`config.mk`:
```
export PLATFORM = asap7
export DESIGN_NAME = hex_word_2_ascii
export DESIGN_NICKNAME = d
export VERILOG_FILES = /design/src/rtl/hex2ascii_pkg.sv /design/src/rtl/hex_nibble_ascii.sv /design/src/rtl/hex_word_2_ascii.sv
export SDC_FILE = /design/constraint.sdc
export NUM_CORES = 1
export LEC_CHECK = 0
export ABC_CLOCK_PERIOD_IN_PS = 530
export BUFFER_PORTS_ARGS = -buffer_cell BUFx2_ASAP7_75t_R
export CORE_MARGIN = 0.5
export CORE_UTILIZATION = 40
export CORNER = BC
export CTS_BUF_LIST = BUFx2_ASAP7_75t_R BUFx4_ASAP7_75t_R BUFx8_ASAP7_75t_R
export DETAILED_ROUTE_END_ITERATION = 10
export SLEW_MARGIN = 20
export SYNTH_ARGS = -nofsm -noshare
export SYNTH_HDL_FRONTEND = slang
export SYNTH_SLANG_ARGS = --single-unit
```
`constraint.sdc`:
```
# times in ps, capacitances in fF
create_clock -name clk -period 530 [get_ports clk]
set_input_delay 106 -clock clk [delete_from_list [all_inputs] [get_ports clk]]
set_output_delay 106 -clock clk [all_outputs]
set_load 0.5 [all_outputs]
```
`src/rtl/hex2ascii_pkg.sv`:
```
// Shared constants, FSM state encoding and character-count helper for the hex word formatter.
// HEX2ASCII_CRLF_EN selects a CR LF terminator instead of a single SEP character.
package hex2ascii_pkg;

  localparam logic [7:0] ASCII_ZERO = 8'h30;
  localparam logic [7:0] ASCII_SP   = 8'h20;
  localparam logic [7:0] ASCII_CR   = 8'h0D;
  localparam logic [7:0] ASCII_LF   = 8'h0A;

  typedef enum logic [1:0] {
    S_IDLE = 2'd0,
    S_SEND = 2'd1,
    S_WAIT = 2'd2
  } state_e;

`ifdef HEX2ASCII_CRLF_EN
  localparam int TERM_LEN = 2;
`else
  localparam int TERM_LEN = 1;
`endif

  // Characters emitted per word: nibbles, optional inter-byte separators, terminator.
  function automatic int char_count(input int bytes, input int group, input int term);
    return 2 * bytes + group * (bytes - 1) + term;
  endfunction

endpackage

```
`src/rtl/hex_nibble_ascii.sv`:
```
// Combinational 4-bit nibble to ASCII hex digit, letter case chosen by UPPER.
module hex_nibble_ascii
  import hex2ascii_pkg::*;
#(
  parameter bit UPPER = 1'b1
) (
  input  logic [3:0] nibble_i,
  output logic [7:0] ascii_o
);

  localparam logic [7:0] LETTER_BASE = UPPER ? 8'h37 : 8'h57;

  always_comb begin
    if (nibble_i < 4'd10) ascii_o = ASCII_ZERO + {4'h0, nibble_i};
    else                  ascii_o = LETTER_BASE + {4'h0, nibble_i};
  end

endmodule

```
`src/rtl/hex_word_2_ascii.sv`:
```
// Formats a BYTES-wide word as hex ASCII, one character per UART transfer (tx_start/tx_done).
// Define HEX2ASCII_CRLF_EN to terminate each word with CR LF instead of SEP.
module hex_word_2_ascii
  import hex2ascii_pkg::*;
#(
  parameter int         BYTES = 2,
  parameter bit         UPPER = 1'b1,
  parameter bit         GROUP = 1'b0,
  parameter logic [7:0] SEP   = ASCII_SP
) (
  input  logic               clk,
  input  logic               rst,
  input  logic [8*BYTES-1:0] in_data,
  input  logic               in_valid,
  output logic               in_ready,
  input  logic               tx_done,
  output logic               tx_start,
  output logic [7:0]         tx_data,
  output logic               word_done,
  output logic [1:0]         dbg_state
);

  localparam int W      = 8 * BYTES;
  localparam int NB     = 2 * BYTES + (GROUP ? BYTES - 1 : 0);
  localparam int N      = char_count(BYTES, GROUP ? 1 : 0, TERM_LEN);
  localparam int IW     = $clog2(N + 1);
  localparam int STRIDE = GROUP ? 3 : 2;

  state_e        state_q, state_d;
  logic [IW-1:0] idx_q, idx_d;
  logic [W-1:0]  word_q, word_d;
  logic [7:0]    tx_data_q, tx_data_d;
  logic          last_char;

  int            sel, byte_n, pos_n, shamt;
  logic [W-1:0]  shifted;
  logic [3:0]    nib;
  logic [7:0]    nib_ascii;
  logic [7:0]    char_d;

  // Handshake: a word transfers on a rising edge where in_valid && in_ready;
  // in_valid with in_ready low is ignored, never queued.
  always_ff @(posedge clk or posedge rst) begin
    if (rst) begin
      state_q   <= S_IDLE;
      idx_q     <= '0;
      word_q    <= '0;
      tx_data_q <= 8'h00;
    end else begin
      state_q   <= state_d;
      idx_q     <= idx_d;
      word_q    <= word_d;
      tx_data_q <= tx_data_d;
    end
  end

  assign last_char = (idx_q == IW'(N - 1));

  always_comb begin
    state_d = state_q;
    idx_d   = idx_q;
    word_d  = word_q;
    case (state_q)
      S_IDLE: begin
        if (in_valid) begin
          word_d  = in_data;
          idx_d   = '0;
          state_d = S_SEND;
        end
      end
      S_SEND: state_d = S_WAIT;
      S_WAIT: begin
        if (tx_done) begin
          if (last_char) begin
            state_d = S_IDLE;
          end else begin
            idx_d   = idx_q + IW'(1);
            state_d = S_SEND;
          end
        end
      end
      default: state_d = S_IDLE;
    endcase
  end

  always_comb begin
    in_ready  = (state_q == S_IDLE);
    tx_start  = (state_q == S_SEND);
    word_done = (state_q == S_WAIT) && tx_done && last_char;
    tx_data   = tx_data_q;
    dbg_state = state_q;
  end

  // The character is computed from the next index/word so it is already
  // registered on tx_data during the SEND cycle.
  always_comb begin
    sel    = int'(idx_d);
    byte_n = sel / STRIDE;
    pos_n  = sel % STRIDE;
    shamt  = 0;
    if (sel < NB) shamt = 8 * (BYTES - 1 - byte_n) + ((pos_n == 0) ? 4 : 0);
    shifted = word_d >> shamt;
    nib     = shifted[3:0];
  end

  hex_nibble_ascii #(.UPPER(UPPER)) u_nibble (
    .nibble_i (nib),
    .ascii_o  (nib_ascii)
  );

  always_comb begin
    char_d = nib_ascii;
    if (sel >= NB) begin
`ifdef HEX2ASCII_CRLF_EN
      char_d = (sel == NB) ? ASCII_CR : ASCII_LF;
`else
      char_d = SEP;
`endif
    end else if (pos_n == 2) begin
      char_d = SEP;
    end
    tx_data_d = (state_d == S_SEND) ? char_d : tx_data_q;
  end

endmodule

```
==> flow_metrics.env, run 1 <==
export IMPL_status="complete, no violations"
export IMPL_ys_warn_count=1
export IMPL_yosysUniqueCellTypes=35
export IMPL_cts_tree="built"
export IMPL_dieArea_um2=74.5
export IMPL_netlist_instances=157
export IMPL_cts_setup_buffers=0
export IMPL_drive_gt1_share_pct=39.5
export IMPL_yosys_area_share_xor_xnor_pct=0.750
export IMPL_first_iter_violations=20
export IMPL_tns_ps=0
export IMPL_clk_pin_slew_worst_paths_ps=36
export IMPL_p_leak_nw=12.8
export IMPL_synth_compound_area_share_pct=21.5
export IMPL_mostFrequentLayoutCells="BUFx2, DFFASRHQNx1, TIEHIx1"
export IMPL_clk_path_buf_depth=2
export IMPL_die_w_um=8.63
export IMPL_rows=28
export IMPL_synth_seq_area_share_pct=45.5
export IMPL_drt_drc_violations_left=0
export IMPL_fillers=312
export IMPL_worst_path_max_delay_cell="AND3x2"
export IMPL_final_antenna_net_count=0
export IMPL_yosysTopAreaCell="DFFASRHQNx1"
export IMPL_root_buffer="BUFx2"
export IMPL_tightest_slew_ps=178
export IMPL_hold_buffers=0
export IMPL_synthAdderAreaFrac_pct=0
export IMPL_crit_top_cell="AO22x2"
export IMPL_ctsResizeCount=0
export IMPL_fin_total_pwr_w=0.000445
export IMPL_h_tree_depth=1
export IMPL_grt_pass1_vias=1424
export IMPL_hold_violations=0
export IMPL_routed_via_density=5.72
export IMPL_clkLatencyLatePin_ps=40
export IMPL_synth_comb_area_leader="simple AND/OR/NAND/NOR gates"
export IMPL_maxSlewHeadroom_pct=44.5
export IMPL_num_vias=1521
export IMPL_area_growth_syn_to_layout_pct=17.5
export IMPL_path_cells="BUFx2 -> AND3x2 -> NOR2x1 -> AO21x2 -> OR2x2 -> OA211x2 -> NOR2x2 -> AO22x2 -> XOR2x1 -> AO22x2"
export IMPL_routed_wl_m4_um=31
export IMPL_min_period_ps=309
export IMPL_wl_per_cell_um=1.48
export IMPL_period_share_pct=58.3
export IMPL_place_congestion=0.507
export IMPL_route_m3_wl_um=188
export IMPL_hpwl_um=303
export IMPL_cp_arrival_ps=336
export IMPL_crit_path_max_incr_delay_ps=59
export IMPL_setup_viol=0
export IMPL_dr_pass1_iters=3
export IMPL_cts_buffers=3
export IMPL_grt_total_usage_pct=6.57
export IMPL_ys_seq_elements=28
export IMPL_synth_area_um2=23.3
export IMPL_rsz0062_at_grt="no"
export IMPL_grt_max_degree=34
export IMPL_m2Wirelength_um=158
export IMPL_n_antenna_cell=0
export IMPL_grt_pass1_wl_um=631
export IMPL_cp_start_kind="primary input"
export IMPL_initial_core_util_pct=40.8
export IMPL_io_pins=33
export IMPL_yosysTopAreaCellShare_pct=45.5
export IMPL_port_buffer_count=31
export IMPL_worstPathMaxFanout=33
export IMPL_cts_sinks=28
export IMPL_min_delay_path_class="flop to flop"
export IMPL_critPathCaptureType="flop"
export IMPL_seq_area_um2=10.6
export IMPL_path_class="primary input to flop"
export IMPL_wl_um=394
export IMPL_synth_simple_gate_area_share_pct=22.8
export IMPL_fin_skew_ps=5.62
export IMPL_core_area_um2=57.2
export IMPL_fp_dieH_um=8.63
export IMPL_max_clock_freq_mhz=3240
export IMPL_synth_top_cells_by_area="DFFASRHQNx1, NOR2x1, AO21x2"
export IMPL_syn_area_per_cell_um2=0.148
export IMPL_final_nets=231
export IMPL_slew_violations=0
export IMPL_final_common_cell="BUFx2"
export IMPL_ir_drop_mv=2.59
export IMPL_power_density_mw_per_mm2=16200
export IMPL_gr_total_overflow=0
export IMPL_worstPathRequired_ps=557
export IMPL_drv_cap=0
export IMPL_multi_input_area_um2=10.5
critical path, delay by kind of cell:
kind,cells,cell delay (ps)
AND/OR/NAND/NOR,4,102
AO/OA/AOI/OAI,4,90
buffers and inverters,1,12
XOR/XNOR,1,16
through the flow:
| step | area [um^2] | setup slack (ps) | hold slack (ps) | instances | utilization, % |
|---|---|---|---|---|---|
| final | 27.4 | 221 | 40.0 | 266 | 47.9 |
| after global routing | 27.4 | 215 | 40.6 | 266 | 47.9 |
| after CTS | 27.4 | 223 | 39.8 | 266 | 47.9 |
| after detailed placement | 27.1 | 181 | 39.9 | 262 | 47.4 |
| after global placement | 27.1 | 184 | 38.5 | 262 | 47.4 |
| after floorplan | 24.5 | 231 | 37.4 | 184 | - |
cell type report:
| cell class | count | share of cell area, % |
|---|---|---|
| Clock buffer | 3 | 0.799 |
| Multi-Input combinational cell | 101 | 38.4 |
| Tie cell | 29 | 4.63 |
| Timing Repair Buffer | 31 | 8.25 |
| Clock inverter | 1 | 0.266 |
| Inverter | 17 | 2.93 |
| Sequential cell | 28 | 38.8 |
| Tap cell | 56 | 5.96 |
worst paths after layout:
path                                        start                     end  slack, ps  cells past startpoint
setup / recovery                         in_valid  tx_data[0]$_DFFE_PP0P_        221                     10
hold / removal             tx_data[6]$_DFFE_PP0P_  tx_data[6]$_DFFE_PP0P_         40                      1
setup reg to reg           dbg_state[0]$_DFF_PP0_  tx_data[0]$_DFFE_PP0P_        222                      9
hold reg to reg            tx_data[6]$_DFFE_PP0P_  tx_data[6]$_DFFE_PP0P_         40                      1
max in group asynchronous                     rst     word_q[6]$_DFF_PP0_        391                      2
min in group asynchronous                     rst  tx_data[5]$_DFFE_PP0P_        103                      2
registers in the layout, indices dropped and copies added, names as in the netlist:
signal,count
idx_q,3
word_q,16
dbg_state,2
tx_data,7
routing by layer:
metal	global-route usage, %	up-vias	share of wire, %
M2	14.4	819	40
M1	-	605	-
M3	13.1	78	48
M4	1.86	19	7.9
M5	2.74	0	4.1
M6	0	0	0
M7	0	-	0
cell usage after synthesis:
cell / instances
NOR2x1: 22
OR3x2: 1
NAND3x1: 2
OA211x2: 8
OR2x2: 8
OA22x2: 2
INVx4: 1
OR3x1: 5
INVx1: 15
AO31x2: 1
OR5x1: 1
INVx2: 1
AND3x2: 2
AO21x1: 8
BUFx12f: 2
DFFASRHQNx1: 28
XOR2x1: 1
AND2x2: 3
BUFx6f: 3
BUFx2: 3
AO22x2: 3
TIELOx1: 1
TIEHIx1: 1
AO22x1: 1
BUFx4f: 1
AND2x4: 1
NOR2x2: 2
OAI22x1: 2
OA21x2: 2
AOI21x1: 1
NAND2x1: 3
AND3x1: 4
AO21x2: 13
AO32x1: 3
AND4x1: 2
cells by family after synthesis:
group / Yosys count
xor gates and xnor gates: 1
DFF: 28
and+or+nand+nor: 56
AOI/OAI and AO/OA: 44
buffers and inverters: 26
other: 2
report_power, final:
group          internal (W)  switching, W  total [W]
sequential         0.000127     0.0000243   0.000151
clock            0.00000895     0.0000238  0.0000327
combinational      0.000132      0.000129   0.000261
total              0.000268      0.000177   0.000445
Power figures use the tool's default switching activity.
==> run 2, diff against run 1 <==
--- a/config.mk
+++ b/config.mk
@@ -5,7 +5,8 @@
 export SDC_FILE = /design/constraint.sdc
 export NUM_CORES = 1
 export LEC_CHECK = 0
-export ABC_CLOCK_PERIOD_IN_PS = 530
+export ABC_AREA = 1
+export ABC_CLOCK_PERIOD_IN_PS = 320
 export BUFFER_PORTS_ARGS = -buffer_cell BUFx2_ASAP7_75t_R
 export CORE_MARGIN = 0.5
 export CORE_UTILIZATION = 40
==> constraint.sdc (replaced) <==
# times in ps, capacitances in fF
create_clock -name clk -period 320 [get_ports clk]
set_input_delay 64 -clock clk [delete_from_list [all_inputs] [get_ports clk]]
set_output_delay 64 -clock clk [all_outputs]
set_load 0.5 [all_outputs]
==> run 2 against run 1 <==
Effect of this change:
- non-clock buffer count grew 5
- via count rose by 17%
- first-iteration DRC count increased by 10%
- final area up 20%
- clock skew down 1.7 ps
- area after synthesis increased by 20%
==> flow_metrics.env, run 2 <==
export IMPL_status="complete, no violations"
export IMPL_ctsResizeCount=0
export IMPL_max_clock_freq_mhz=3480
export IMPL_fillers=382
export IMPL_drive_gt1_share_pct=26.6
export IMPL_setup_viol=0
export IMPL_crit_buf_inv=3
export IMPL_yosysUniqueCellTypes=28
export IMPL_cp_start_kind="flop"
export IMPL_h_tree_depth=1
export IMPL_root_buffer="BUFx2"
export IMPL_rows=30
export IMPL_final_common_cell="BUFx2"
export IMPL_routed_wl_m4_um=27
export IMPL_hold_buffers=0
export IMPL_synth_seq_area_share_pct=38.1
export IMPL_wl_um=447
export IMPL_gr_total_overflow=0
export IMPL_cts_tree="built"
export IMPL_drt_drc_violations_left=0
export IMPL_ir_drop_mv=5.04
export IMPL_synth_top_cells_by_area="DFFASRHQNx1, OAI21x1, NAND2x1"
export IMPL_p_leak_nw=15.6
export IMPL_fin_skew_ps=3.93
export IMPL_path_cells="INVx4 -> NAND2x2 -> NOR2x2 -> NOR2x2 -> NAND2x2 -> INVx3 -> OAI21x1 -> AOI21x1 -> INVx2 -> NAND2x2 -> OAI21x1 -> NAND2x1 -> OAI21x1"
export IMPL_wl_per_cell_um=1.40
export IMPL_clk_path_buf_depth=2
export IMPL_grt_pass1_vias=1724
export IMPL_synth_flop_cell="DFFASRHQNx1"
export IMPL_crit_path_max_incr_delay_ps=71
export IMPL_final_area_um2=32.9
export IMPL_route_m3_wl_um=222
export IMPL_area_growth_syn_to_layout_pct=17.9
export IMPL_core_area_um2=66.9
export IMPL_mostFrequentLayoutCells="BUFx2, DFFASRHQNx1, TIEHIx1"
export IMPL_largest_reg_flops=16
export IMPL_placedCellCount=315
export IMPL_grt_total_usage_pct=6.74
export IMPL_fin_util_pct=49.1
export IMPL_final_cell_count_no_fill=319
export IMPL_synth_most_common_cell="DFFASRHQNx1"
export IMPL_grt_max_degree=29
export IMPL_ys_warn_count=1
export IMPL_timing_rr_end="tx_data[3]$_DFFE_PP0P_"
export IMPL_netlist_instances=202
export IMPL_clk_pin_slew_worst_paths_ps=35
export IMPL_hpwl_um=361
export IMPL_synth_common_cells="DFFASRHQNx1, OAI21x1, INVx1, NAND2x1, NOR2x1"
export IMPL_yosysTopAreaCell="DFFASRHQNx1"
export IMPL_place_congestion=0.533
export IMPL_initial_core_util_pct=41.7
export IMPL_cts_buffers=3
export IMPL_grt_pass1_wl_um=767
export IMPL_n_antenna_cell=0
export IMPL_post_dp_cell_area_um2=32.5
export IMPL_period_share_pct=89.9
export IMPL_largest_register="word_q"
export IMPL_synth_async_reset_ratio_pct=100
export IMPL_hold_start="in_data[5]"
export IMPL_worstPathMaxFanout=13
export IMPL_path_class="flop to flop"
export IMPL_rsz0062_at_grt="no"
export IMPL_ff2ff_path_depth=13
export IMPL_fin_total_pwr_w=0.000986
export IMPL_critPathCaptureType="flop"
export IMPL_cts_sinks=28
export IMPL_power_density_mw_per_mm2=30000
export IMPL_final_nets=280
export IMPL_clkLatencyLatePin_ps=39
export IMPL_worst_path_max_delay_cell="DFFASRHQNx1"
export IMPL_maxSlewHeadroom_pct=44.5
export IMPL_io_pins=33
export IMPL_num_vias=1775
export IMPL_min_delay_path_class="primary input to flop"
export IMPL_worstPathRequired_ps=348
export IMPL_die_w_um=9.35
export IMPL_dr_pass1_iters=2
export IMPL_routed_via_density=5.56
export IMPL_ys_seq_elements=28
export IMPL_min_to="word_q[5]$_DFF_PP0_"
export IMPL_synth_area_um2=27.9
export IMPL_drv_cap=0
export IMPL_whs_path_depth=3
export IMPL_syn_area_per_cell_um2=0.138
export IMPL_dieArea_um2=87.4
export IMPL_port_buffer_count=31
export IMPL_cts_setup_buffers=0
export IMPL_path_depth=13
export IMPL_first_iter_violations=22
export IMPL_fp_dieH_um=9.35
export IMPL_tns_ps=0
export IMPL_yosysTopAreaCellShare_pct=38.1
export IMPL_r2r_start="dbg_state[1]$_DFF_PP0_"
export IMPL_cp_top_family="simple AND/OR/NAND/NOR gates"
export IMPL_cp_arrival_ps=316
export IMPL_tightest_slew_ps=178
export IMPL_r2r_slack_ps=32
export IMPL_min_period_ps=288
export IMPL_m2Wirelength_um=184
export IMPL_slew_violations=0
export IMPL_hold_violations=0
export IMPL_final_antenna_net_count=0
## run 2: worst max path at each step
stage,start,to
floorplan,dbg_state[1]$_DFF_PP0_,tx_data[1]$_DFFE_PP0P_
global placement,in_valid,tx_data[3]$_DFFE_PP0P_
detailed placement,in_valid,tx_data[3]$_DFFE_PP0P_
CTS,dbg_state[1]$_DFF_PP0_,tx_data[3]$_DFFE_PP0P_
global route,dbg_state[1]$_DFF_PP0_,tx_data[3]$_DFFE_PP0P_
finish,dbg_state[1]$_DFF_PP0_,tx_data[3]$_DFFE_PP0P_
## run 2: cells by family after synthesis
group | count (synthesis) | synth area share (%)
other | 2 | 0.314
xor gates and xnor gates | 1 | 0.627
DFF | 28 | 38.1
AOI/OAI and AO/OA | 60 | 24.2
and+or+nand+nor | 67 | 26.7
buffers and inverters | 44 | 10.2
## run 2: worst min-delay path: stages
cell     delay, ps
BUFx2           10
INVx1            6
OAI21x1          9
## run 2: per-layer routing
| metal | GRT usage [%] | share of wire (%) | vias up |
|---|---|---|---|
| M1 | - | - | 718 |
| M2 | 16.3 | 41 | 962 |
| M3 | 13.2 | 50 | 73 |
| M4 | 1.41 | 6.0 | 22 |
| M5 | 2.01 | 2.9 | 0 |
| M6 | 0 | 0 | 0 |
| M7 | 0 | 0 | - |
## run 2: power by group
| part | internal [W] | leakage, nW | switching (W) |
|---|---|---|---|
| combinational | 0.000246 | 12.1 | 0.000416 |
| clock | 0.0000270 | 0.283 | 0.0000397 |
| sequential | 0.000221 | 3.24 | 0.0000371 |
| total | 0.000494 | 15.6 | 0.000492 |
## run 2: area by class of cell
type | instances | area [um^2] | area share, %
tap | 60 | 1.75 | 5.32
clock buffer | 4 | 0.394 | 1.20
multi-input combinational | 128 | 14.3 | 43.6
sequential | 28 | 10.6 | 32.3
timing repair buffer | 36 | 2.70 | 8.20
tie | 29 | 1.27 | 3.86
inverter | 34 | 1.81 | 5.50
## run 2: metrics by stage
stage,hold WS [ps],worst slack [ps]
after floorplan,37.0,61.8
after global placement,38.4,31.5
after detailed placement,39.3,28.0
after CTS,34.3,32.4
after global routing,33.5,19.8
final,35.2,32.3
